This run uses the ASAP7 PDK with modified .lib files. The gates' delay, capacitance and power values were changed, so the results differ from those of the original ASAP7. The other PDK files (.lef, .gds, wire RC) are unchanged.

### src/rtl/hex_display_pager_if.sv
// Bus between the processor debug outputs and the pager. The master drives
// the source words and operator controls; the slave (the pager) returns the
// digit-driver signals.
interface hex_display_pager_if #(
  parameter int NUM_DIGITS  = 4,
  parameter int NUM_SOURCES = 2,
  parameter int SEL_W       = 1,
  parameter int WORD_W      = 32,
  parameter int PAGE_W      = 1
);
  logic [NUM_SOURCES*WORD_W-1:0] src_words;
  logic [SEL_W-1:0]              src_sel;
  logic                          page_step;
  logic                          auto_scroll;
  logic                          blank_lz;
  logic [NUM_DIGITS-1:0]         anode;
  logic [3:0]                    hex_digit;
  logic                          digit_blank;
  logic [PAGE_W-1:0]             page_idx;

  modport master (
    output src_words, src_sel, page_step, auto_scroll, blank_lz,
    input  anode, hex_digit, digit_blank, page_idx
  );

  modport slave (
    input  src_words, src_sel, page_step, auto_scroll, blank_lz,
    output anode, hex_digit, digit_blank, page_idx
  );
endinterface

### src/rtl/hex_display_pager.sv
// Multiplexed hex-display front end. Picks one source word, freezes it in a
// snapshot once per display frame so the digits never tear, and scans one
// page of NUM_DIGITS nibbles across the anodes. Pages advance on a
// synchronized, lockout-debounced push-button or on a timed auto-scroll.
module hex_display_pager #(
  parameter int NUM_DIGITS  = 4,
  parameter int NUM_SOURCES = 2,
  parameter int SEL_W       = 1,
  parameter int WORD_W      = 32,
  parameter int PAGE_W      = 1,
  parameter int REFRESH_DIV = 50000,
  parameter int SCROLL_DIV  = 2000
) (
  input logic                clk,
  input logic                reset,
  hex_display_pager_if.slave bus
);

  localparam int NUM_NIB   = WORD_W / 4;
  localparam int NUM_PAGES = WORD_W / (4 * NUM_DIGITS);
  localparam int RC_W      = (REFRESH_DIV > 1) ? $clog2(REFRESH_DIV) : 1;
  localparam int DG_W      = (NUM_DIGITS > 1) ? $clog2(NUM_DIGITS) : 1;
  localparam int SC_W      = $clog2(SCROLL_DIV + 1);
  localparam int NIB_W     = (NUM_NIB > 1) ? $clog2(NUM_NIB) : 1;
  localparam int LOCK_FRAMES = 4;

  logic [RC_W-1:0]       refresh_cnt_q, refresh_cnt_d;
  logic [DG_W-1:0]       digit_q, digit_d;
  logic [SC_W-1:0]       scroll_cnt_q, scroll_cnt_d;
  logic                  sync1_q, sync2_q, sync3_q;
  logic [2:0]            lock_q, lock_d;
  logic [WORD_W-1:0]     snapshot_q, snapshot_d;
  logic [SEL_W-1:0]      last_sel_q, last_sel_d;
  logic [PAGE_W-1:0]     pending_page_q, pending_page_d;
  logic [PAGE_W-1:0]     shown_page_q, shown_page_d;
  logic                  load_pending_q, load_pending_d;
  logic [NUM_DIGITS-1:0] anode_q, anode_d;
  logic [3:0]            hex_q, hex_d;
  logic                  blank_q, blank_d;

  logic                  tick;
  logic                  frame_end;
  logic                  step_rise;
  logic                  step_accept;
  logic                  scroll_inc;
  logic                  page_inc;
  logic                  snap_en;
  logic                  sel_changed;
  logic [WORD_W-1:0]     sel_word;
  logic [NUM_NIB-1:0]    lz_mask;
  logic                  lz_run;
  logic [NIB_W-1:0]      nib_idx;

  // Digit-slot timer and scan position; frame_end marks the last slot's tick.
  always_comb begin
    tick          = (refresh_cnt_q == RC_W'(REFRESH_DIV - 1));
    refresh_cnt_d = tick ? '0 : refresh_cnt_q + RC_W'(1);
    digit_d       = digit_q;
    if (tick) begin
      digit_d = (digit_q == DG_W'(NUM_DIGITS - 1)) ? '0 : digit_q + DG_W'(1);
    end
    frame_end = tick && (digit_q == DG_W'(NUM_DIGITS - 1));
  end

  // Push-button edge detect with frame-count lockout, and the auto-scroll frame counter.
  always_comb begin
    step_rise   = sync2_q & ~sync3_q;
    step_accept = step_rise && (lock_q == 3'd0);
    lock_d      = lock_q;
    if (step_accept) begin
      lock_d = 3'(LOCK_FRAMES);
    end else if (frame_end && (lock_q != 3'd0)) begin
      lock_d = lock_q - 3'd1;
    end

    scroll_inc   = 1'b0;
    scroll_cnt_d = scroll_cnt_q;
    if (!bus.auto_scroll) begin
      scroll_cnt_d = '0;
    end else if (frame_end) begin
      if (scroll_cnt_q == SC_W'(SCROLL_DIV - 1)) begin
        scroll_cnt_d = '0;
        scroll_inc   = 1'b1;
      end else begin
        scroll_cnt_d = scroll_cnt_q + SC_W'(1);
      end
    end
    page_inc = step_accept | scroll_inc;
  end

  // Source selection, page bookkeeping and the once-per-frame snapshot.
  always_comb begin
    sel_word = bus.src_words[WORD_W-1:0];
    for (int k = 1; k < NUM_SOURCES; k++) begin
      if (bus.src_sel == SEL_W'(k)) begin
        sel_word = bus.src_words[k*WORD_W +: WORD_W];
      end
    end

    pending_page_d = pending_page_q;
    if (page_inc) begin
      pending_page_d = (pending_page_q == PAGE_W'(NUM_PAGES - 1)) ?
                       '0 : pending_page_q + PAGE_W'(1);
    end

    snap_en        = frame_end | load_pending_q;
    sel_changed    = (bus.src_sel != last_sel_q);
    snapshot_d     = snapshot_q;
    last_sel_d     = last_sel_q;
    shown_page_d   = shown_page_q;
    load_pending_d = load_pending_q;
    if (snap_en) begin
      snapshot_d     = sel_word;
      last_sel_d     = bus.src_sel;
      load_pending_d = 1'b0;
      if (sel_changed) begin
        pending_page_d = '0;
        shown_page_d   = '0;
      end else begin
        shown_page_d = pending_page_d;
      end
    end
  end

  // Nibble lookup for the current digit, leading-zero mask and anode pattern.
  always_comb begin
    lz_mask = '0;
    lz_run  = 1'b1;
    for (int i = NUM_NIB - 1; i >= 0; i--) begin
      lz_run     = lz_run & (snapshot_q[i*4 +: 4] == 4'h0);
      lz_mask[i] = lz_run & (i != 0);
    end

    nib_idx = NIB_W'(shown_page_q) * NIB_W'(NUM_DIGITS)
            + NIB_W'(NUM_DIGITS - 1) - NIB_W'(digit_q);
    hex_d   = 4'h0;
    blank_d = 1'b0;
    for (int i = 0; i < NUM_NIB; i++) begin
      if (nib_idx == NIB_W'(i)) begin
        hex_d   = snapshot_q[i*4 +: 4];
        blank_d = bus.blank_lz & lz_mask[i];
      end
    end
    anode_d = ~(NUM_DIGITS'(1) << digit_q);
  end

  // State registers; reset blanks the display and arms the first snapshot.
  always_ff @(posedge clk or negedge reset) begin
    if (!reset) begin
      refresh_cnt_q  <= '0;
      digit_q        <= '0;
      scroll_cnt_q   <= '0;
      sync1_q        <= 1'b0;
      sync2_q        <= 1'b0;
      sync3_q        <= 1'b0;
      lock_q         <= 3'd0;
      snapshot_q     <= '0;
      last_sel_q     <= '0;
      pending_page_q <= '0;
      shown_page_q   <= '0;
      load_pending_q <= 1'b1;
      anode_q        <= '1;
      hex_q          <= 4'h0;
      blank_q        <= 1'b1;
    end else begin
      refresh_cnt_q  <= refresh_cnt_d;
      digit_q        <= digit_d;
      scroll_cnt_q   <= scroll_cnt_d;
      sync1_q        <= bus.page_step;
      sync2_q        <= sync1_q;
      sync3_q        <= sync2_q;
      lock_q         <= lock_d;
      snapshot_q     <= snapshot_d;
      last_sel_q     <= last_sel_d;
      pending_page_q <= pending_page_d;
      shown_page_q   <= shown_page_d;
      load_pending_q <= load_pending_d;
      anode_q        <= anode_d;
      hex_q          <= hex_d;
      blank_q        <= blank_d;
    end
  end

  assign bus.anode       = anode_q;
  assign bus.hex_digit   = hex_q;
  assign bus.digit_blank = blank_q;
  assign bus.page_idx    = shown_page_q;

endmodule

### src/flat_wrapper.sv
// flat-port wrapper written by rule: the top's interface ports become plain ports
module hex_display_pager_flat 
#(
  parameter int NUM_DIGITS  = 4,
  parameter int NUM_SOURCES = 2,
  parameter int SEL_W       = 1,
  parameter int WORD_W      = 32,
  parameter int PAGE_W      = 1,
  parameter int REFRESH_DIV = 50000,
  parameter int SCROLL_DIV  = 2000
)
  (clk, reset, bus_src_words, bus_src_sel, bus_page_step, bus_auto_scroll, bus_blank_lz, bus_anode, bus_hex_digit, bus_digit_blank, bus_page_idx);
  hex_display_pager_if #(.NUM_DIGITS(NUM_DIGITS), .NUM_SOURCES(NUM_SOURCES), .SEL_W(SEL_W), .WORD_W(WORD_W), .PAGE_W(PAGE_W)) bus_i ();
  input logic clk;
  input logic reset;
  input wire logic [$bits(bus_i.src_words)-1:0] bus_src_words;
  input wire logic [$bits(bus_i.src_sel)-1:0] bus_src_sel;
  input wire logic [$bits(bus_i.page_step)-1:0] bus_page_step;
  input wire logic [$bits(bus_i.auto_scroll)-1:0] bus_auto_scroll;
  input wire logic [$bits(bus_i.blank_lz)-1:0] bus_blank_lz;
  output wire logic [$bits(bus_i.anode)-1:0] bus_anode;
  output wire logic [$bits(bus_i.hex_digit)-1:0] bus_hex_digit;
  output wire logic [$bits(bus_i.digit_blank)-1:0] bus_digit_blank;
  output wire logic [$bits(bus_i.page_idx)-1:0] bus_page_idx;
  assign bus_i.src_words = bus_src_words;
  assign bus_i.src_sel = bus_src_sel;
  assign bus_i.page_step = bus_page_step;
  assign bus_i.auto_scroll = bus_auto_scroll;
  assign bus_i.blank_lz = bus_blank_lz;
  assign bus_anode = bus_i.anode;
  assign bus_hex_digit = bus_i.hex_digit;
  assign bus_digit_blank = bus_i.digit_blank;
  assign bus_page_idx = bus_i.page_idx;
  hex_display_pager #(.NUM_DIGITS(NUM_DIGITS), .NUM_SOURCES(NUM_SOURCES), .SEL_W(SEL_W), .WORD_W(WORD_W), .PAGE_W(PAGE_W), .REFRESH_DIV(REFRESH_DIV), .SCROLL_DIV(SCROLL_DIV)) u_core (.clk(clk), .reset(reset), .bus(bus_i));
endmodule
### config.mk
export PLATFORM = asap7
export DESIGN_NAME = hex_display_pager_flat
export DESIGN_NICKNAME = d
export VERILOG_FILES = /design/src/rtl/hex_display_pager_if.sv /design/src/rtl/hex_display_pager.sv /design/src/flat_wrapper.sv
export SDC_FILE = /design/constraint.sdc
export NUM_CORES = 1
export LEC_CHECK = 0
export BC_NLDM_LIB_FILES = /design/modified/asap7sc7p5t_AO_RVT_FF_nldm_211120.lib /design/modified/asap7sc7p5t_INVBUF_RVT_FF_nldm_220122.lib /design/modified/asap7sc7p5t_OA_RVT_FF_nldm_211120.lib /design/modified/asap7sc7p5t_SIMPLE_RVT_FF_nldm_211120.lib /design/modified/asap7sc7p5t_SEQ_RVT_FF_nldm_220123.lib
export BUFFER_PORTS_ARGS = -buffer_cell BUFx4_ASAP7_75t_R
export CORE_MARGIN = 1.2
export CORE_UTILIZATION = 59
export CORNER = BC
export CTS_BUF_LIST = BUFx8_ASAP7_75t_R
export CTS_CLUSTER_SIZE = 30
export DETAILED_ROUTE_END_ITERATION = 7
export GPL_TIMING_DRIVEN = 0
export PLACE_DENSITY = 0.84
export SYNTH_ARGS = -nofsm -noshare
export SYNTH_HDL_FRONTEND = slang
export SYNTH_SLANG_ARGS = --single-unit
### constraint.sdc
# times in ps, capacitances in fF
create_clock -name clk -period 290 [get_ports clk]
set_input_delay 29 -clock clk [delete_from_list [all_inputs] [get_ports clk]]
set_output_delay 29 -clock clk [all_outputs]
set_load 10 [all_outputs]
### asap7_excerpts/config.mk
# From asap7/config.mk (excerpt)
# A value set with ?= is a default, which the design's own settings replace.
export DONT_USE_CELLS          = *x1p*_ASAP7* *xp*_ASAP7*
export DONT_USE_CELLS          += SDF* ICG*
export MIN_ROUTING_LAYER       ?= M2
export MIN_CLK_ROUTING_LAYER   ?= M4
export MAX_ROUTING_LAYER       ?= M7
### asap7_excerpts/tech.lef
# From asap7/lef/asap7_tech_1x_201209.lef (excerpt)
LAYER M1
  TYPE ROUTING ;
  DIRECTION VERTICAL ;
  PITCH 0.036 ;
  WIDTH 0.018 ;
END M1
LAYER M2
  TYPE ROUTING ;
  DIRECTION HORIZONTAL ;
  WIDTH 0.018 ;
  PITCH 0.045 0.036 ;
END M2
LAYER M3
  TYPE ROUTING ;
  DIRECTION VERTICAL ;
  PITCH 0.036 ;
  WIDTH 0.018 ;
END M3
LAYER M4
  TYPE ROUTING ;
  DIRECTION HORIZONTAL ;
  PITCH 0.048 ;
  WIDTH 0.024 ;
END M4
LAYER M5
  TYPE ROUTING ;
  DIRECTION VERTICAL ;
  PITCH 0.048 ;
  WIDTH 0.024 ;
END M5
LAYER M6
  TYPE ROUTING ;
  DIRECTION HORIZONTAL ;
  PITCH 0.064 ;
  WIDTH 0.032 ;
END M6
LAYER M7
  TYPE ROUTING ;
  DIRECTION VERTICAL ;
  PITCH 0.064 ;
  WIDTH 0.032 ;
  TYPE ROUTING ;
  DIRECTION VERTICAL ;
END M7
# From asap7/lef/asap7sc7p5t_28_R_1x_220121a.lef (excerpt)
SITE asap7sc7p5t
  CLASS CORE ;
  SIZE 0.054 BY 0.270 ;
END asap7sc7p5t
### asap7_excerpts/setRC.tcl
# From asap7/setRC.tcl (excerpt)
# Resistance in kohm and capacitance in fF, per um of wire. Final timing uses extracted values instead.
set_layer_rc -layer M2 -resistance 4.62311E-02 -capacitance 1.84542E-01
set_layer_rc -layer M3 -resistance 3.63251E-02 -capacitance 1.53955E-01
set_layer_rc -layer M4 -resistance 2.03083E-02 -capacitance 1.89434E-01
set_layer_rc -layer M5 -resistance 1.93005E-02 -capacitance 1.71593E-01
set_layer_rc -layer M6 -resistance 1.18619E-02 -capacitance 1.76146E-01
set_layer_rc -layer M7 -resistance 1.25311E-02 -capacitance 1.47030E-01
set_wire_rc -signal -resistance 3.23151E-02 -capacitance 1.73323E-01
set_wire_rc -clock -resistance 5.13971E-02 -capacitance 1.44549E-01
### asap7_excerpts/modified/cells.lib
/* Modified .lib (not the original ASAP7 values) */
/* Excerpt of the modified library that the flow read. It holds, for a selection of cell families,
   the type with the most total area after synthesis (run 1). Some cells of the worst setup path
   after synthesis (run 1) are included. Delay tables are given for some arcs of that path, cut to
   the rows and columns near its slews and loads. Of an arc's conditions, only those that set its
   delay on the path are kept. Further tables are examples, with their first few index points only.
   All files have the units and conditions of the first. Everything else is left out. */
/* /design/modified/asap7sc7p5t_AO_RVT_FF_nldm_211120.lib (modified) */
library (asap7sc7p5t_AO_RVT_FF_nldm_211120) {
  delay_model : table_lookup;
  capacitive_load_unit (1,ff);
  leakage_power_unit : "1pW";
  time_unit : "1ps";
  voltage_unit : "1V";
  nom_voltage : 0.77;
  lu_table_template (delay_template_7x7_x1) {
    variable_1 : input_net_transition;
    variable_2 : total_output_net_capacitance;
  }
  cell (AO21x1_ASAP7_75t_R) {
    area : 0.08748;
    leakage_power () {
      value : 56.5904;
    }
    pin (Y) {
      direction : output;
      function : "(A1 * A2) + (B)";
      max_capacitance : 46.08;
      timing () {
        related_pin : "A1";
        timing_sense : positive_unate;
        timing_type : combinational;
        cell_rise (delay_template_7x7_x1) {
          index_1 ("5, 10, 20");
          index_2 ("0.72, 1.44");
          values ( \
            "15.9972, 18.9483", \
            "17.1362, 20.0922", \
            "19.0221, 22.0321" \
          );
        }
      }
    }
    pin (A1) {
      direction : input;
      capacitance : 0.576607;
    }
    pin (A2) {
      direction : input;
      capacitance : 0.589781;
    }
    pin (B) {
      direction : input;
      capacitance : 0.590051;
    }
  }
}
/* /design/modified/asap7sc7p5t_INVBUF_RVT_FF_nldm_220122.lib (modified) */
library (asap7sc7p5t_INVBUF_RVT_FF_nldm_211120) {
  lu_table_template (delay_template_7x7_x1) {
    variable_1 : input_net_transition;
    variable_2 : total_output_net_capacitance;
  }
  cell (BUFx2_ASAP7_75t_R) {
    area : 0.0729;
    leakage_power () {
      value : 74.8016;
    }
    pin (Y) {
      direction : output;
      function : "A";
      max_capacitance : 92.16;
    }
    pin (A) {
      direction : input;
      capacitance : 0.571272;
    }
  }
  cell (BUFx3_ASAP7_75t_R) {
    area : 0.08748;
    pin (Y) {
      direction : output;
      function : "A";
      max_capacitance : 92.16;
      timing () {
        related_pin : "A";
        timing_sense : positive_unate;
        timing_type : combinational;
        cell_fall (delay_template_7x7_x1) {
          index_1 ("5, 10, 20");
          index_2 ("2.88, 5.76, 11.52");
          values ( \
            "12.6828, 15.1819, 19.5958", \
            "14.1687, 16.6616, 21.0772", \
            "17.0028, 19.5003, 23.9277" \
          );
        }
      }
    }
    pin (A) {
      direction : input;
      capacitance : 0.686578;
    }
  }
  cell (INVx1_ASAP7_75t_R) {
    area : 0.04374;
    leakage_power () {
      value : 37.5086;
    }
    pin (Y) {
      direction : output;
      function : "!A";
      max_capacitance : 46.08;
      timing () {
        related_pin : "A";
        timing_sense : negative_unate;
        timing_type : combinational;
        cell_rise (delay_template_7x7_x1) {
          index_1 ("5, 10, 20");
          index_2 ("0.72, 1.44, 2.88");
          values ( \
            "7.31025, 10.0899, 15.5328", \
            "9.39056, 12.4568, 17.8752", \
            "12.3346, 16.4075, 22.8255" \
          );
        }
      }
    }
    pin (A) {
      direction : input;
      capacitance : 0.772599;
    }
  }
}
/* /design/modified/asap7sc7p5t_OA_RVT_FF_nldm_211120.lib (modified) */
library (asap7sc7p5t_OA_RVT_FF_nldm_211120) {
  lu_table_template (delay_template_7x7_x1) {
    variable_1 : input_net_transition;
    variable_2 : total_output_net_capacitance;
  }
  power_lut_template (power_template_7x7_x1) {
    variable_1 : input_transition_time;
    variable_2 : total_output_net_capacitance;
  }
  cell (OA21x2_ASAP7_75t_R) {
    area : 0.10206;
    leakage_power () {
      value : 85.243;
    }
    pin (Y) {
      direction : output;
      function : "(A1 * B) + (A2 * B)";
      max_capacitance : 92.16;
      timing () {
        related_pin : "B";
        timing_sense : positive_unate;
        timing_type : combinational;
        when : "(A1 * !A2)";
        cell_rise (delay_template_7x7_x1) {
          index_1 ("10, 20");
          index_2 ("1.44, 2.88, 5.76");
          values ( \
            "15.2534, 17.5223, 21.4196", \
            "16.8491, 19.1148, 23.0152" \
          );
        }
      }
      internal_power () {
        related_pin : "B";
        when : "(!A1 * A2)";
        rise_power (power_template_7x7_x1) {
          index_1 ("5, 10, 20");
          index_2 ("1.44, 2.88");
          values ( \
            "0.179091, 0.187379", \
            "0.174225, 0.181962", \
            "0.170302, 0.175839" \
          );
        }
      }
    }
    pin (A1) {
      direction : input;
      capacitance : 0.507053;
    }
    pin (A2) {
      direction : input;
      capacitance : 0.531762;
    }
    pin (B) {
      direction : input;
      capacitance : 0.521783;
    }
  }
  cell (OA31x2_ASAP7_75t_R) {
    area : 0.2187;
    pin (Y) {
      direction : output;
      function : "(A1 * B1) + (A2 * B1) + (A3 * B1)";
      max_capacitance : 92.16;
      timing () {
        related_pin : "A2";
        timing_sense : positive_unate;
        timing_type : combinational;
        cell_fall (delay_template_7x7_x1) {
          index_1 ("20, 40, 80");
          index_2 ("2.88, 5.76");
          values ( \
            "20.2052, 23.9192", \
            "23.1041, 26.9536", \
            "27.3453, 31.2421" \
          );
        }
      }
    }
    pin (A1) {
      direction : input;
      capacitance : 0.801024;
    }
    pin (A2) {
      direction : input;
      capacitance : 0.804556;
    }
    pin (A3) {
      direction : input;
      capacitance : 0.950126;
    }
    pin (B1) {
      direction : input;
      capacitance : 0.456054;
    }
  }
}
/* /design/modified/asap7sc7p5t_SIMPLE_RVT_FF_nldm_211120.lib (modified) */
library (asap7sc7p5t_SIMPLE_RVT_FF_nldm_250407) {
  lu_table_template (delay_template_7x7) {
    variable_1 : input_net_transition;
    variable_2 : total_output_net_capacitance;
  }
  power_lut_template (power_template_7x7) {
    variable_1 : input_transition_time;
    variable_2 : total_output_net_capacitance;
  }
  cell (AND2x2_ASAP7_75t_R) {
    area : 0.08748;
    cell_leakage_power : 92.3034;
    leakage_power () {
      value : 92.3034;
    }
    pin (Y) {
      direction : output;
      function : "(A * B)";
      max_capacitance : 92.16;
      timing () {
        related_pin : "A";
        timing_sense : positive_unate;
        timing_type : combinational;
        cell_rise (delay_template_7x7) {
          index_1 ("5, 10, 20");
          index_2 ("1.44, 2.88");
          values ( \
            "11.8744, 13.9077", \
            "12.667, 14.6983", \
            "14.0815, 16.1236" \
          );
        }
      }
    }
    pin (A) {
      direction : input;
      capacitance : 0.599459;
    }
    pin (B) {
      direction : input;
      capacitance : 0.611632;
    }
  }
  cell (NAND2x1_ASAP7_75t_R) {
    area : 0.08748;
    cell_leakage_power : 43.8137;
    leakage_power () {
      value : 43.8137;
    }
    pin (Y) {
      direction : output;
      function : "(!A) + (!B)";
      max_capacitance : 46.08;
      timing () {
        related_pin : "B";
        timing_sense : negative_unate;
        timing_type : combinational;
        cell_rise (delay_template_7x7) {
          index_1 ("10, 20");
          index_2 ("0.72, 1.44");
          values ( \
            "9.44268, 11.9988", \
            "12.1559, 15.5364" \
          );
        }
      }
      internal_power () {
        related_pin : "B";
        rise_power (power_template_7x7) {
          index_1 ("5, 10, 20");
          index_2 ("0.72, 1.44");
          values ( \
            "0.282301, 0.308647", \
            "0.257475, 0.280333", \
            "0.248699, 0.262373" \
          );
        }
      }
    }
    pin (A) {
      direction : input;
      capacitance : 1.08977;
    }
    pin (B) {
      direction : input;
      capacitance : 1.09136;
    }
  }
  cell (NOR2x1_ASAP7_75t_R) {
    area : 0.08748;
    cell_leakage_power : 33.9459;
    leakage_power () {
      value : 33.9459;
    }
    pin (Y) {
      direction : output;
      function : "(!A * !B)";
      max_capacitance : 46.08;
      timing () {
        related_pin : "A";
        timing_sense : negative_unate;
        timing_type : combinational;
        cell_rise (delay_template_7x7) {
          index_1 ("5, 10");
          index_2 ("0.72, 1.44, 2.88");
          values ( \
            "6.86443, 8.7756, 12.5136", \
            "8.09743, 10.0696, 13.8263" \
          );
        }
      }
    }
    pin (A) {
      direction : input;
      capacitance : 1.00228;
    }
    pin (B) {
      direction : input;
      capacitance : 1.01585;
    }
  }
  cell (OR3x1_ASAP7_75t_R) {
    area : 0.08748;
    cell_leakage_power : 77.1751;
    leakage_power () {
      value : 77.1751;
    }
    pin (Y) {
      direction : output;
      function : "(A) + (B) + (C)";
      max_capacitance : 46.08;
    }
    pin (A) {
      direction : input;
      capacitance : 0.705991;
    }
    pin (B) {
      direction : input;
      capacitance : 0.662242;
    }
    pin (C) {
      direction : input;
      capacitance : 0.697969;
    }
  }
  cell (OR4x1_ASAP7_75t_R) {
    area : 0.10206;
    pin (Y) {
      direction : output;
      function : "(A) + (B) + (C) + (D)";
      max_capacitance : 46.08;
      timing () {
        related_pin : "D";
        timing_sense : positive_unate;
        timing_type : combinational;
        cell_fall (delay_template_7x7) {
          index_1 ("10, 20, 40");
          index_2 ("0.72, 1.44");
          values ( \
            "22.3315, 24.7758", \
            "23.6118, 26.0628", \
            "25.6319, 28.1349" \
          );
        }
      }
    }
    pin (A) {
      direction : input;
      capacitance : 0.709484;
    }
    pin (B) {
      direction : input;
      capacitance : 0.662737;
    }
    pin (C) {
      direction : input;
      capacitance : 0.661321;
    }
    pin (D) {
      direction : input;
      capacitance : 0.680878;
    }
  }
  cell (OR5x1_ASAP7_75t_R) {
    area : 0.11664;
    pin (Y) {
      direction : output;
      function : "(A) + (B) + (C) + (D) + (E)";
      max_capacitance : 46.08;
      timing () {
        related_pin : "E";
        timing_sense : positive_unate;
        timing_type : combinational;
        cell_fall (delay_template_7x7) {
          index_1 ("10, 20");
          index_2 ("1.44, 2.88, 5.76, 11.52");
          values ( \
            "30.1844, 34.5726, 41.7929, 54.3155", \
            "31.4228, 35.8048, 43.0143, 55.5375" \
          );
        }
      }
    }
    pin (A) {
      direction : input;
      capacitance : 0.612727;
    }
    pin (B) {
      direction : input;
      capacitance : 0.564276;
    }
    pin (C) {
      direction : input;
      capacitance : 0.562112;
    }
    pin (D) {
      direction : input;
      capacitance : 0.56255;
    }
    pin (E) {
      direction : input;
      capacitance : 0.606581;
    }
  }
  cell (TIEHIx1_ASAP7_75t_R) {
    area : 0.04374;
    cell_leakage_power : 0.510259;
    leakage_power () {
      value : 0.510259;
    }
    pin (H) {
      direction : output;
      function : "1";
    }
  }
  cell (XNOR2x2_ASAP7_75t_R) {
    area : 0.16038;
    cell_leakage_power : 138.929;
    leakage_power () {
      value : 138.929;
    }
    pin (Y) {
      direction : output;
      function : "(A * B) + (!A * !B)";
      max_capacitance : 92.16;
      timing () {
        related_pin : "A";
        timing_sense : non_unate;
        timing_type : combinational;
        cell_rise (delay_template_7x7) {
          index_1 ("5, 10");
          index_2 ("1.44, 2.88");
          values ( \
            "28.2, 31.2837", \
            "29.7714, 32.8624" \
          );
        }
      }
    }
    pin (A) {
      direction : input;
      capacitance : 0.865792;
    }
    pin (B) {
      direction : input;
      capacitance : 0.811472;
    }
  }
}
/* /design/modified/asap7sc7p5t_SEQ_RVT_FF_nldm_220123.lib (modified) */
library (asap7sc7p5t_SEQ_RVT_FF_nldm_220123) {
  lu_table_template (delay_template_7x7) {
    variable_1 : input_net_transition;
    variable_2 : total_output_net_capacitance;
  }
  power_lut_template (passive_power_template_7x1) {
    variable_1 : input_transition_time;
  }
  cell (DFFASRHQNx1_ASAP7_75t_R) {
    area : 0.37908;
    leakage_power () {
      value : 158.257;
    }
    pin (QN) {
      direction : output;
      function : "IQN";
      max_capacitance : 46.08;
      timing () {
        related_pin : "CLK";
        timing_sense : non_unate;
        timing_type : rising_edge;
        cell_fall (delay_template_7x7) {
          index_1 ("5, 10, 20");
          index_2 ("2.88, 5.76");
          values ( \
            "50.9647, 61.465", \
            "52.641, 63.1381", \
            "55.698, 66.1957" \
          );
        }
      }
    }
    pin (CLK) {
      direction : input;
      capacitance : 0.543404;
      internal_power () {
        when : "(!D * !RESETN * !SETN * !QN)";
        rise_power (passive_power_template_7x1) {
          index_1 ("5, 10, 20");
          values ( \
            "0.451575, 0.445041, 0.438712" \
          );
        }
      }
    }
    pin (D) {
      direction : input;
      capacitance : 0.673303;
    }
    pin (RESETN) {
      direction : input;
      capacitance : 0.867142;
    }
    pin (SETN) {
      direction : input;
      capacitance : 1.25762;
    }
    ff (IQN,IQNN) {
      clear : "!SETN";
      clocked_on : "CLK";
      next_state : "!D";
      preset : "!RESETN";
    }
  }
}
Results with the modified .lib:
; The excerpt's cells in the synthesized netlist (run 1)
[synth_cell_usage]
columns = lib_cell, count, total_area_um2
row1 = DFFASRHQNx1, 80, 30.326
row2 = NAND2x1, 50, 4.374
row3 = OA21x2, 41, 4.184
row4 = AO21x1, 42, 3.674
row5 = AND2x2, 40, 3.499
row6 = INVx1, 43, 1.881
row7 = OR3x1, 17, 1.487
row8 = OR4x1, 11, 1.123
row9 = BUFx2, 15, 1.094
row10 = OR5x1, 9, 1.050
row11 = NOR2x1, 11, 0.962
row12 = XNOR2x2, 6, 0.962
row13 = BUFx3, 10, 0.875
row14 = OA31x2, 1, 0.219
row15 = TIEHIx1, 1, 0.044
row16 = other types (20), 85, 10.293
row17 = total, 462, 66.047

; Slew, load and delay along the worst setup path after synthesis (run 1)
; OpenSTA, ideal clock, no wires.
[synth_path_start]
path_type = flip-flop to flip-flop
launch_clock_arrival_ps = 0.0
[synth_arcs]
columns = lib_cell, pins, edge_in_out, input_slew_ps, fanout, load_fF, arc_delay_ps, out_arrival_ps
row1 = DFFASRHQNx1, CLK -> QN, rise -> fall, 0.0, 5, 3.79, 52.6, 52.6
row2 = OR4x1, D -> Y, fall -> fall, 34.0, 1, 0.69, 24.9, 77.5
row3 = BUFx3, A -> Y, fall -> fall, 8.5, 9, 6.64, 16.9, 94.4
row4 = OR5x1, E -> Y, fall -> fall, 13.0, 5, 3.34, 36.1, 130.5
row5 = OA31x2, A2 -> Y, fall -> fall, 21.3, 6, 5.00, 23.1, 153.7
row6 = BUFx3, A -> Y, fall -> fall, 16.4, 10, 10.91, 22.4, 176.1
row7 = NAND2x1, B -> Y, fall -> rise, 19.4, 1, 0.52, 11.1, 187.2
row8 = OA21x2, B -> Y, rise -> rise, 15.9, 1, 0.67, 15.0, 202.2
[synth_capture]
t_arrival_ps = 202.2
required_ps = 274.1
setup_slack_ps = 71.9

Results with the modified .lib:
==> summary.txt, run 1 <==
Synthesis
  – Post-synthesis instance total: 462
  – Cell accounting for the most synthesized area: DFFASRHQNx1
  – Synthesized area per cell: 0.143 sq um
  – Synth unique cells: 35
  – Most used DFF post-synth: DFFASRHQNx1
  – Synth Warn #: 1
  – Mapped Area: 66.0 sq um
  – Share of the synthesized area in the top cell type: 0.459
  – Synth Register Bits: 80
  – Async set-reset flop share out of synthesis: 1.00
  – Area contributors post-synth: DFFASRHQNx1 (46%), NAND2x1 (6.6%), OA21x2 (6.3%), AO21x1 (5.6%), AND2x2 (5.3%)
  – Register area share after synthesis: 0.459

Timing
  – Worst-margin pin slew: 204 ps
  – Final Cycle Share: 0.831
  – Max frequency: 4150 MHz
  – Relative max-transition margin: 0.364
  – TNS Setup: 0 ps
  – Final hold violation count: 2
  – Unrepaired setup endpoints after global routing: false
  – Pins Over Slew Limit: 0
  – Hold WS: -3.56 ps
  – Final setup margin: 49.1 ps
  – Crit path time final: 241 ps
  – Clk_skew: 3.25 ps
  – Final setup fails: 0

Final layout
  – Non-filler cells, final: 712
  – Syn-to-layout area delta: 24.2%
  – Fill count: 564
  – Antenna Cells: 0
  – Share of post-route cells with drive strength above 1: 0.395
  – FF+latch area: 30.3 sq um
  – Final Instance Area: 82.0 sq um
  – Area of the multi-input gates: 31.5 sq um
  – Nets: 701

Clock network
  – CTS tree: done
  – Clk slew on worst S/H paths: 12 ps
  – Clock latency on the worst-skew pair: 39 ps
  – H-Tree Depth: 3
  – CTS max path bufs: 2
  – Clock sink count: 80
  – CTS buffer count: 9
  – CTS root buf: BUFx8
  – Post-CTS setup repair buffer count: 0

Pwr
  – Flop pwr share: 0.459
  – Power share of the combinational group: 0.183
  – Sw frac: 0.264
  – Int Power: 763 uW
  – Total power: 1.04 mW
  – Peak supply drop: 7.62 mV
  – Sw power: 273 uW
  – Power per cell area: 12600 nW/um^2
  – Leak: 36.7 nW
  – Clk pwr share: 0.358

Run status
  – Status: finished with violations
  – Failing checks: negative hold slack

Global route
  – Grt total ovfl: 0
  – Vias in the first global route: 4650
  – Pin count of the biggest net entering global routing: 81
  – Wire length of the first global-routing pass: 2180 microns
  – GRT Overall Usage: 0.0994

Floorplanning
  – Initial core utilization: 0.611
  – Core area: 108 sq um
  – DIE WIDTH: 13.0 microns
  – Die area: 168 sq um
  – Top-Level Pins: 80
  – Row count: 38
  – Die height: 13.0 microns

Routing
  – ANT nets after route: 0
  – Avg Vias per Cell: 6.84
  – Routed via count: 4868
  – Drt wl/cell: 1.85 microns
  – DRT Pass-1 Iters: 4
  – DRC viols: 0
  – Routed Wire Length: 1320 microns
  – Iteration-0 DRC Markers: 141

Min path
  – HP Class: input port to asynchronous set/reset pin

Placement
  – Count of input and output buffers: 78
  – Placer Congestion: 0.609
  – Pre-CTS WS: 56.5 ps
  – Area after DPL: 79.7 sq um
  – Dpl hpwl: 999 microns
  – Cells after DPL: 695

Setup path
  – Critical Path Fanout Max: 10
  – CP Capture Type: flop
  – Crit Path Category: flop to flop
  – CP Data Required Time: 313 ps
  – Worst Setup Start Kind: flop
  – Critical path arrival: 264 ps

Run
  – Max_cap viols: 0
-- layer usage --
layer,wire length [microns],up-vias,track usage
M1,-,1856,-
M2,492,2623,0.233
M3,616,343,0.183
M4,155,44,0.0403
M5,49,2,0.0371
M6,3,0,0
M7,0,-,0
-- final timing paths --
| kind | slack [ps] | to | startpoint | cells past startpoint |
|---|---|---|---|---|
| setup reg to reg | 49 | u_core.snapshot_q[26] | u_core.refresh_cnt_q[0] | 7 |
| max in group asynchronous | 196 | u_core.load_pending_q | reset | 1 |
| min in group clk | 4 | u_core.sync1_q | bus_page_step | 2 |
| hold / removal | -4 | u_core.snapshot_q[26] | reset | 1 |
| setup / recovery | 49 | u_core.snapshot_q[26] | u_core.refresh_cnt_q[0] | 7 |
| hold reg to reg | 37 | u_core.sync2_q | u_core.sync1_q | 1 |
-- cells in the mapped netlist (4+ instances only) --
master and count:
DFFASRHQNx1 80, NAND2x1 50, INVx1 43, AO21x1 42, OA21x2 41, AND2x2 40, OR3x1 17, BUFx2 15
AND4x1 12, NOR2x1 11, OA211x2 11, OR4x1 11, BUFx3 10, OR2x2 10, OR5x1 9, AND5x1 8
AND3x1 7, OAI21x1 6, XNOR2x2 6, XOR2x2 6, OA222x2 5, AOI21x1 4
-- stage by stage --
step	utilization	hold WS, ps
5_1_grt	0.759	1.57
6_report	0.759	-3.56
3_5_place_dp	0.738	33.4
2_1_floorplan	-	0.887
4_1_cts	0.759	2.53
3_3_place_gp	0.738	33.2
-- sequential cells by signal, indices dropped and copies added (netlist names) --
name                    count
u_core.snapshot_q          32
u_core.pending_page_q       1
u_core.bus.page_idx         1
u_core.sync2_q              1
u_core.lock_q               3
u_core.sync3_q              1
u_core.load_pending_q       1
u_core.last_sel_q           1
u_core.bus.hex_digit        4
u_core.digit_q              2
u_core.refresh_cnt_q       16
u_core.sync1_q              1
u_core.scroll_cnt_q        11
u_core.bus.anode            4
u_core.bus.digit_blank      1
-- cell usage in the layout, fill, tap and decap left out, types with 9 or more instances in the layout --
cell type	n
OR4x1	11
BUFx4	78
OR5x1	9
BUFx3	10
NAND2x1	50
TIEHIx1	80
AO21x1	42
INVx1	43
OR2x2	10
DFFASRHQNx1	80
OA21x2	41
AND4x1	12
BUFx2	16
OR3x1	17
NOR2x1	11
BUFx8	11
AND2x2	40
OA211x2	11
-- kinds of logic (layout without fill, tap and decap cells) --
family / after synthesis / count (layout) / synth area share
other cells: 2 / 81 / 0.00132
compound gates: 120 / 120 / 0.196
simple gates: 177 / 177 / 0.249
buf+inv: 70 / 165 / 0.0623
xor+xnor: 13 / 13 / 0.0318
flops: 80 / 80 / 0.459
-- cell type report --
| type | count | area share |
|---|---|---|
| plain buffers | 27 | 0.0272 |
| clock buffers | 11 | 0.0235 |
| clock inverters | 5 | 0.00444 |
| inverters | 43 | 0.0229 |
| multi-input cells | 310 | 0.384 |
| flip-flops and latches | 80 | 0.370 |
| well taps | 76 | 0.0270 |
| tie cells | 81 | 0.0432 |
| repair buffers | 79 | 0.0979 |
-- worst max-delay path, stage by stage, from the launching register on --
cell         delay, ps
DFFASRHQNx1         58
OR4x1               26
BUFx3               17
OR5x1               40
OA31x2              25
BUFx3               23
NAND2x1             13
OA21x2              15
-- timing repair --
| action | CTS | global route |
|---|---|---|
| hold endpoints to repair | 1 | 0 |
| hold buffers | 1 | 0 |
| resized for setup | 0 | 0 |
-- power by group through the flow --
stage | sequential [mW] | combinational, mW | clock (mW)
floorplan | 0.478 | 0.123 | 0
global placement | 0.483 | 0.187 | 0
detailed placement | 0.484 | 0.189 | 0
CTS | 0.475 | 0.189 | 0.374
global route | 0.477 | 0.198 | 0.387
finish | 0.476 | 0.190 | 0.371
No activity file was read; power rests on OpenSTA's default activity.
==> run 2: changes to the inputs <==
--- a/config.mk
+++ b/config.mk
@@ -5,6 +5,7 @@
 export SDC_FILE = /design/constraint.sdc
 export NUM_CORES = 1
 export LEC_CHECK = 0
+export ABC_AREA = 1
 export BC_NLDM_LIB_FILES = /design/modified/asap7sc7p5t_AO_RVT_FF_nldm_211120.lib /design/modified/asap7sc7p5t_INVBUF_RVT_FF_nldm_220122.lib /design/modified/asap7sc7p5t_OA_RVT_FF_nldm_211120.lib /design/modified/asap7sc7p5t_SIMPLE_RVT_FF_nldm_211120.lib /design/modified/asap7sc7p5t_SEQ_RVT_FF_nldm_220123.lib
 export BUFFER_PORTS_ARGS = -buffer_cell BUFx4_ASAP7_75t_R
 export CORE_MARGIN = 1.2
==> constraint.sdc (replaced) <==
# times in ps, capacitances in fF
create_clock -name clk -period 230 [get_ports clk]
set_input_delay 23 -clock clk [delete_from_list [all_inputs] [get_ports clk]]
set_output_delay 23 -clock clk [all_outputs]
set_load 10 [all_outputs]
Results with the modified .lib:
==> summary.txt, run 2 <==
Run status
  – Status: finished with violations (unchanged)
  – Failing checks: negative hold slack (unchanged)

Routing
  – Iteration-0 DRC Markers: 90 (was 141)
  – M4 wire length: 161 microns (was 155 microns)
  – DRC viols: 0 (unchanged)
  – M2 WL: 401 microns (was 492 microns)
  – DRT Pass-1 Iters: 3 (was 4)
  – ANT nets after route: 0 (unchanged)
  – Avg Vias per Cell: 6.37 (was 6.84)
  – Routed via count: 4688 (was 4868)
  – Drt wl/cell: 1.66 microns (was 1.85 microns)
  – Routed Wire Length: 1220 microns (was 1320 microns)
  – M3 wire len: 614 microns (was 616 microns)

Synthesis
  – Synth Register Bits: 80 (unchanged)
  – Compound-gate portion of the synthesized area: 0.176 (was 0.196)
  – Most frequent cells after synthesis: DFFASRHQNx1 (80), AO21x1 (76), INVx1 (71) (was DFFASRHQNx1 (80), NAND2x1 (50), INVx1 (43))
  – Synth unique cells: 41 (was 35)
  – Area contributors post-synth: DFFASRHQNx1 (46%), AO21x1 (10%), AND2x2 (6.5%), AND3x1 (5.8%), INVx1 (4.7%) (was DFFASRHQNx1 (46%), NAND2x1 (6.6%), OA21x2 (6.3%), AO21x1 (5.6%), AND2x2 (5.3%))
  – Adder-Cell Fraction of Synth Area: 0 (unchanged)
  – Cell accounting for the most synthesized area: DFFASRHQNx1 (unchanged)
  – Share of the synthesized area in the top cell type: 0.458 (was 0.459)
  – Synthesized area per cell: 0.136 sq um (was 0.143 sq um)
  – Post-synthesis instance total: 486 (was 462)
  – Most frequent cell after synthesis: DFFASRHQNx1 (unchanged)
  – Xor/xnor share of the synthesized area: 0.0244 (was 0.0318)
  – Register area share after synthesis: 0.458 (was 0.459)
  – Simple-Gate Fraction of Synth Area: 0.257 (was 0.249)
  – Most used DFF post-synth: DFFASRHQNx1 (unchanged)
  – Synth Warn #: 1 (unchanged)
  – Async set-reset flop share out of synthesis: 1.00 (unchanged)
  – Mapped Area: 66.3 sq um (was 66.0 sq um)
  – Largest family of logic cells by synthesized area: simple AND/OR/NAND/NOR gates (unchanged)

Floorplanning
  – Die height: 13.0 microns (about the same)
  – Initial core utilization: 0.613 (was 0.611)
  – Core area: 108 sq um (unchanged)
  – Row count: 38 (unchanged)
  – DIE WIDTH: 13.0 microns (about the same)
  – Die area: 169 sq um (was 168 sq um)
  – Top-Level Pins: 80 (unchanged)

Setup path
  – Critical Path Fanout Max: 8 (was 10)
  – Cell mode on critical path: NOR2x2 (was BUFx3)
  – Critical path depth in cells: 9 (was 7)
  – Critical path arrival: 238 ps (was 264 ps)
  – CP Cell Sequence: NOR2x2 -> AND3x2 -> AND2x4 -> AND3x4 -> NOR2x2 -> INVx6 -> NAND2x2 -> NAND2x1 -> AND2x2 (was OR4x1 -> BUFx3 -> OR5x1 -> OA31x2 -> BUFx3 -> NAND2x1 -> OA21x2)
  – CP Capture Type: flop (unchanged)
  – Crit path max-delay cell type: DFFASRHQNx1 (unchanged)
  – Register-to-Register Path Depth: 9 (was 7)
  – CP Buf/Inv Count: 1 (was 2)
  – Crit Path Category: flop to flop (unchanged)
  – Top delay family on crit path: simple AND/OR/NAND/NOR gates (unchanged)
  – Worst Setup Start Kind: flop (unchanged)
  – CP Data Required Time: 253 ps (was 313 ps)
  – Slowest cell delay on critical path: 56 ps (was 58 ps)

Global route
  – GRT Overall Usage: 0.0936 (was 0.0994)
  – Pin count of the biggest net entering global routing: 81 (unchanged)
  – Wire length of the first global-routing pass: 2090 microns (was 2180 microns)
  – Vias in the first global route: 4752 (was 4650)
  – Grt total ovfl: 0 (unchanged)

Timing
  – Relative max-transition margin: 0.138 (was 0.364)
  – Clk_skew: 2.95 ps (was 3.25 ps)
  – TNS Setup: 0 ps (unchanged)
  – Max frequency: 4640 MHz (was 4150 MHz)
  – Worst-margin pin slew: 276 ps (was 204 ps)
  – Unrepaired setup endpoints after global routing: false (unchanged)
  – Crit path time final: 216 ps (was 241 ps)
  – Final Cycle Share: 0.937 (was 0.831)
  – Final hold violation count: 7 (was 2)
  – Pins Over Slew Limit: 0 (unchanged)
  – Final setup fails: 0 (unchanged)
  – Final setup margin: 14.4 ps (was 49.1 ps)
  – Hold WS: -15.6 ps (was -3.56 ps)

Clock network
  – Clock sink count: 80 (unchanged)
  – Clk slew on worst S/H paths: 12 ps (about the same)
  – CTS buffer count: 9 (unchanged)
  – CTS max path bufs: 2 (unchanged)
  – Post-CTS setup repair buffer count: 0 (unchanged)
  – H-Tree Depth: 3 (unchanged)
  – CTS root buf: BUFx8 (unchanged)
  – Clock latency on the worst-skew pair: 38 ps (was 39 ps)
  – CTS tree: done (unchanged)
  – CTS resizes: 0 (unchanged)

Placement
  – Placer Congestion: 0.581 (was 0.609)
  – Pre-CTS WS: 18.5 ps (was 56.5 ps)
  – Count of input and output buffers: 78 (unchanged)
  – Dpl hpwl: 978 microns (was 999 microns)

Min path
  – HP Class: input port to asynchronous set/reset pin (unchanged)

Pwr
  – Power share of the combinational group: 0.250 (was 0.183)
  – Peak supply drop: 7.91 mV (was 7.62 mV)
  – Int Power: 982 uW (was 763 uW)
  – Flop pwr share: 0.436 (was 0.459)
  – Power per cell area: 16800 nW/um^2 (was 12600 nW/um^2)
  – Total power: 1.38 mW (was 1.04 mW)
  – Leak: 36.9 nW (was 36.7 nW)
  – Sw power: 397 uW (was 273 uW)
  – Sw frac: 0.288 (was 0.264)
  – Clk pwr share: 0.314 (was 0.358)

Final layout
  – Nets: 726 (was 701)
  – Commonest non-fill, non-tap cells in the layout: DFFASRHQNx1 (80), TIEHIx1 (80), BUFx4 (78), AO21x1 (76), INVx1 (73) (was DFFASRHQNx1 (80), TIEHIx1 (80), BUFx4 (78), NAND2x1 (50), INVx1 (43))
  – Share of post-route cells with drive strength above 1: 0.305 (was 0.395)
  – Biggest regs: u_core.snapshot_q x32, u_core.refresh_cnt_q x16, u_core.scroll_cnt_q x11 (unchanged)
  – Syn-to-layout area delta: 23.9% (was 24.2%)
  – Largest reg by FF count: u_core.snapshot_q (unchanged)
  – Antenna Cells: 0 (unchanged)
  – Max reg flops: 32 (unchanged)

Run
  – Max_cap viols: 0 (unchanged)
## run 2: cell count changes after synthesis, sizes merged, moves of 9 or more
cell	change
INV	+35
OR2	-10
AO21	+34
OAI21	+9
OA21	-36
OR3	-15
NAND2	-31
AND2	+10
AND3	+40
NOR2	+24
OA211	-11
## run 2: metal layers
layer / GRT usage / up-vias / share of wire
M5: 0.0307 / 0 / 0.035
M4: 0.0362 / 50 / 0.13
M7: 0 / - / 0
M2: 0.201 / 2483 / 0.33
M3: 0.192 / 305 / 0.50
M1: - / 1850 / -
M6: 0 / 0 / 0
## run 2: repair_timing
| action | 4_1_cts | 5_1_grt |
|---|---|---|
| endpoints found under the hold margin | 1 | 0 |
| hold buffers | 2 | 0 |
| setup endpoints to repair | 0 | 0 |
## run 2: worst paths after layout
| check | startpoint | endpoint | slack [ps] |
|---|---|---|---|
| max in group asynchronous | reset | u_core.bus.anode[1] | 99 |
| worst min-delay path | reset | u_core.refresh_cnt_q[15] | -16 |
| min in group clk | bus_page_step | u_core.sync1_q | 8 |
| worst max-delay path | u_core.refresh_cnt_q[0] | u_core.scroll_cnt_q[9] | 14 |
| worst max register to register | u_core.refresh_cnt_q[0] | u_core.scroll_cnt_q[9] | 14 |
| worst min register to register | u_core.sync1_q | u_core.sync2_q | 38 |
## run 2: power groups by stage
| stage | sequential (mW) | combinational (mW) | clock, mW |
|---|---|---|---|
| after detailed placement | 0.612 | 0.344 | 0 |
| after global routing | 0.604 | 0.361 | 0.452 |
| after CTS | 0.602 | 0.345 | 0.434 |
| after floorplan | 0.609 | 0.245 | 0 |
| final | 0.602 | 0.345 | 0.433 |
| after global placement | 0.611 | 0.339 | 0 |
## run 2: worst register-to-register path: cells and delay by family, from the launching register on
kind	cells	stage delay, ps
flip-flops	1	56
buffers and inverters	1	21
AND/OR/NAND/NOR	8	124
## run 2: cell type report
cell class	count	area [sq um]
multi-input cells	305	30.3
fillers	568	25.9
inverters	78	3.63
flip-flops and latches	80	30.3
clock buffers	10	1.75
plain buffers	21	1.92
well taps	76	2.22
repair buffers	80	8.11
clock inverters	5	0.306
tie cells	81	3.54
## run 2: through the flow
step,hold slack (ps),utilization,instance area [sq um],instances
CTS,8.47,0.760,82.1,736
finish,-15.6,0.760,82.1,736
detailed placement,27.4,0.740,79.9,719
floorplan,-5.11,-,69.7,565
global placement,27.2,0.740,79.9,719
global route,3.38,0.760,82.1,736
## run 2: cells by family (layout without fill, tap and decap cells)
family / after synthesis / after routing
simple gates: 177 / 177
other cells: 2 / 81
flops: 80 / 80
xor+xnor: 10 / 10
compound gates: 118 / 118
buf+inv: 99 / 194
==> run 3: changes to the inputs <==
--- a/config.mk
+++ b/config.mk
@@ -8,14 +8,17 @@
 export ABC_AREA = 1
 export BC_NLDM_LIB_FILES = /design/modified/asap7sc7p5t_AO_RVT_FF_nldm_211120.lib /design/modified/asap7sc7p5t_INVBUF_RVT_FF_nldm_220122.lib /design/modified/asap7sc7p5t_OA_RVT_FF_nldm_211120.lib /design/modified/asap7sc7p5t_SIMPLE_RVT_FF_nldm_211120.lib /design/modified/asap7sc7p5t_SEQ_RVT_FF_nldm_220123.lib
 export BUFFER_PORTS_ARGS = -buffer_cell BUFx4_ASAP7_75t_R
+export CELL_PAD_IN_SITES_DETAIL_PLACEMENT = 0
+export CELL_PAD_IN_SITES_GLOBAL_PLACEMENT = 1
 export CORE_MARGIN = 1.2
-export CORE_UTILIZATION = 59
+export CORE_UTILIZATION = 47
 export CORNER = BC
 export CTS_BUF_LIST = BUFx8_ASAP7_75t_R
 export CTS_CLUSTER_SIZE = 30
 export DETAILED_ROUTE_END_ITERATION = 7
 export GPL_TIMING_DRIVEN = 0
-export PLACE_DENSITY = 0.84
+export PLACE_DENSITY_LB_ADDON = 0.1
+export RECOVER_POWER = 50
 export SYNTH_ARGS = -nofsm -noshare
 export SYNTH_HDL_FRONTEND = slang
 export SYNTH_SLANG_ARGS = --single-unit
Results with the modified .lib:
==> summary.txt, run 3 (same netlist as run 2, synthesis figures left out) <==
Run status
  – Status: finished clean (was finished with violations)

Timing
  – Crit path time final: 216 ps (about the same)
  – Final Cycle Share: 0.939 (was 0.937)
  – Worst-margin pin slew: 266 ps (was 276 ps)
  – Max frequency: 4630 MHz (was 4640 MHz)
  – Unrepaired setup endpoints after global routing: false (unchanged)
  – TNS Setup: 0 ps (unchanged)
  – Clk_skew: 2.22 ps (was 2.95 ps)
  – Final hold violation count: 0 (was 7)
  – Relative max-transition margin: 0.170 (was 0.138)
  – Pins Over Slew Limit: 0 (unchanged)
  – Final setup fails: 0 (unchanged)

Final layout
  – Syn-to-layout area delta: 24.7% (was 23.9%)
  – Largest reg by FF count: u_core.snapshot_q (unchanged)
  – Biggest regs: u_core.snapshot_q x32, u_core.refresh_cnt_q x16, u_core.scroll_cnt_q x11 (unchanged)
  – Antenna Cells: 0 (unchanged)
  – Commonest non-fill, non-tap cells in the layout: DFFASRHQNx1 (80), TIEHIx1 (80), BUFx4 (77), AO21x1 (76), INVx1 (73) (was DFFASRHQNx1 (80), TIEHIx1 (80), BUFx4 (78), AO21x1 (76), INVx1 (73))
  – Max reg flops: 32 (unchanged)
  – Share of post-route cells with drive strength above 1: 0.306 (was 0.305)
  – Util after Layout: 0.602 (was 0.760)
  – Nets: 726 (unchanged)

Floorplanning
  – DIE WIDTH: 14.3 microns (was 13.0 microns)
  – Die area: 204 sq um (was 169 sq um)
  – Top-Level Pins: 80 (unchanged)
  – Die height: 14.3 microns (was 13.0 microns)
  – Core area: 137 sq um (was 108 sq um)
  – Row count: 43 (was 38)
  – Initial core utilization: 0.483 (was 0.613)

Routing
  – DRT Pass-1 Iters: 3 (unchanged)
  – ANT nets after route: 0 (unchanged)
  – Avg Vias per Cell: 6.20 (was 6.37)
  – Top Metal Used: M5 (unchanged)
  – M4 wire length: 114 microns (was 161 microns)
  – Iteration-0 DRC Markers: 59 (was 90)
  – Drt wl/cell: 1.68 microns (was 1.66 microns)
  – Routed Wire Length: 1250 microns (was 1220 microns)
  – M2 WL: 438 microns (was 401 microns)
  – M3 wire len: 649 microns (was 614 microns)
  – DRC viols: 0 (unchanged)
  – Routed via count: 4632 (was 4688)

Setup path
  – Slowest cell delay on critical path: 57 ps (was 56 ps)
  – Crit path max-delay cell type: DFFASRHQNx1 (unchanged)
  – Top delay family on crit path: simple AND/OR/NAND/NOR gates (unchanged)
  – Crit Path Category: flop to flop (unchanged)
  – CP Cell Sequence: NOR2x2 -> AND3x2 -> AND2x4 -> AND3x4 -> NOR2x2 -> INVx6 -> NAND2x2 -> NAND2x1 -> AND2x2 (unchanged)
  – Critical path arrival: 238 ps (about the same)
  – Worst Setup Start Kind: flop (unchanged)
  – Critical Path Fanout Max: 8 (unchanged)
  – CP Capture Type: flop (unchanged)
  – CP Buf/Inv Count: 1 (unchanged)
  – Cell mode on critical path: NOR2x2 (unchanged)
  – CP Data Required Time: 252 ps (was 253 ps)
  – FF-to-FF setup slack: 14 ps (about the same)

Clock network
  – Clock latency on the worst-skew pair: 37 ps (was 38 ps)
  – CTS resizes: 0 (unchanged)
  – CTS root buf: BUFx8 (unchanged)
  – Clk slew on worst S/H paths: 12 ps (about the same)
  – Clock sink count: 80 (unchanged)
  – CTS tree: done (unchanged)
  – CTS buffer count: 9 (unchanged)
  – CTS max path bufs: 2 (unchanged)
  – H-Tree Depth: 3 (unchanged)

Global route
  – Grt total ovfl: 0 (unchanged)
  – Pin count of the biggest net entering global routing: 81 (unchanged)
  – Vias in the first global route: 4699 (was 4752)
  – Wire length of the first global-routing pass: 2100 microns (was 2090 microns)
  – GRT Overall Usage: 0.0775 (was 0.0936)

Placement
  – Count of input and output buffers: 78 (unchanged)
  – Dpl hpwl: 998 microns (was 978 microns)
  – Placer Congestion: 0.546 (was 0.581)

Pwr
  – Power per cell area: 17200 nW/um^2 (was 16800 nW/um^2)
  – Peak supply drop: 7.83 mV (was 7.91 mV)
  – Leak: 37.0 nW (was 36.9 nW)

Run
  – Max_cap viols: 0 (unchanged)

Min path
  – HP Class: input port to flop (was input port to asynchronous set/reset pin)
-- run 3: cell types whose count changed in the layout (fill, tap and decap cells not counted), sizes merged --
| cell | change |
|---|---|
| BUF | +2 |
| INV | -1 |
-- run 3: timing repair --
item                                   CTS  global route
setup buffers                            0             0
endpoints found under the hold margin    1             0
hold buffers                             2             0
-- run 3: where the power goes --
part	switching, mW	internal [mW]	total (mW)
sequential	0.0271	0.576	0.603
combinational	0.177	0.168	0.344
clock	0.190	0.283	0.473
total	0.393	1.03	1.42
-- run 3: stage by stage --
step	power, mW	cells	hold slack, ps	instance area [sq um]	setup slack, ps
2_1_floorplan	0.854	565	-5.11	69.7	30.0
3_3_place_gp	0.953	729	27.2	80.2	18.4
3_5_place_dp	0.957	729	27.4	80.2	17.4
4_1_cts	1.43	747	8.02	82.7	14.7
5_1_grt	1.46	747	7.77	82.7	7.63
6_report	1.42	747	9.30	82.7	14.0
-- run 3: routing by layer --
layer	track usage	vias to the layer above
M7	0	-
M6	0	0
M5	0.0316	0
M4	0.0247	50
M3	0.165	222
M2	0.156	2508
M1	-	1852
-- run 3: final cells by class --
class	instances	area, sq um
tap	86	2.51
clock buffer	12	2.10
tie	81	3.54
sequential	80	30.3
fill	797	54.6
buffer	21	1.92
inverter	78	3.63
timing repair buffer	80	8.08
multi-input combinational	305	30.3
clock inverter	4	0.233
-- run 3: tightest hold or removal path, cell delays in order --
cell	delay (ps)
BUFx2	10
BUFx4	15
BUFx2	11
-- run 3: path summary, 6_finish.rpt --
check / to / from / cells past startpoint
worst max register to register: u_core.scroll_cnt_q[9] / u_core.refresh_cnt_q[0] / 9
min in group asynchronous: u_core.refresh_cnt_q[14] / reset / 1
worst max-delay path: u_core.scroll_cnt_q[9] / u_core.refresh_cnt_q[0] / 9
worst min register to register: u_core.sync2_q / u_core.sync1_q / 1
worst min-delay path: u_core.sync1_q / bus_page_step / 3
max in group asynchronous: u_core.load_pending_q / reset / 1
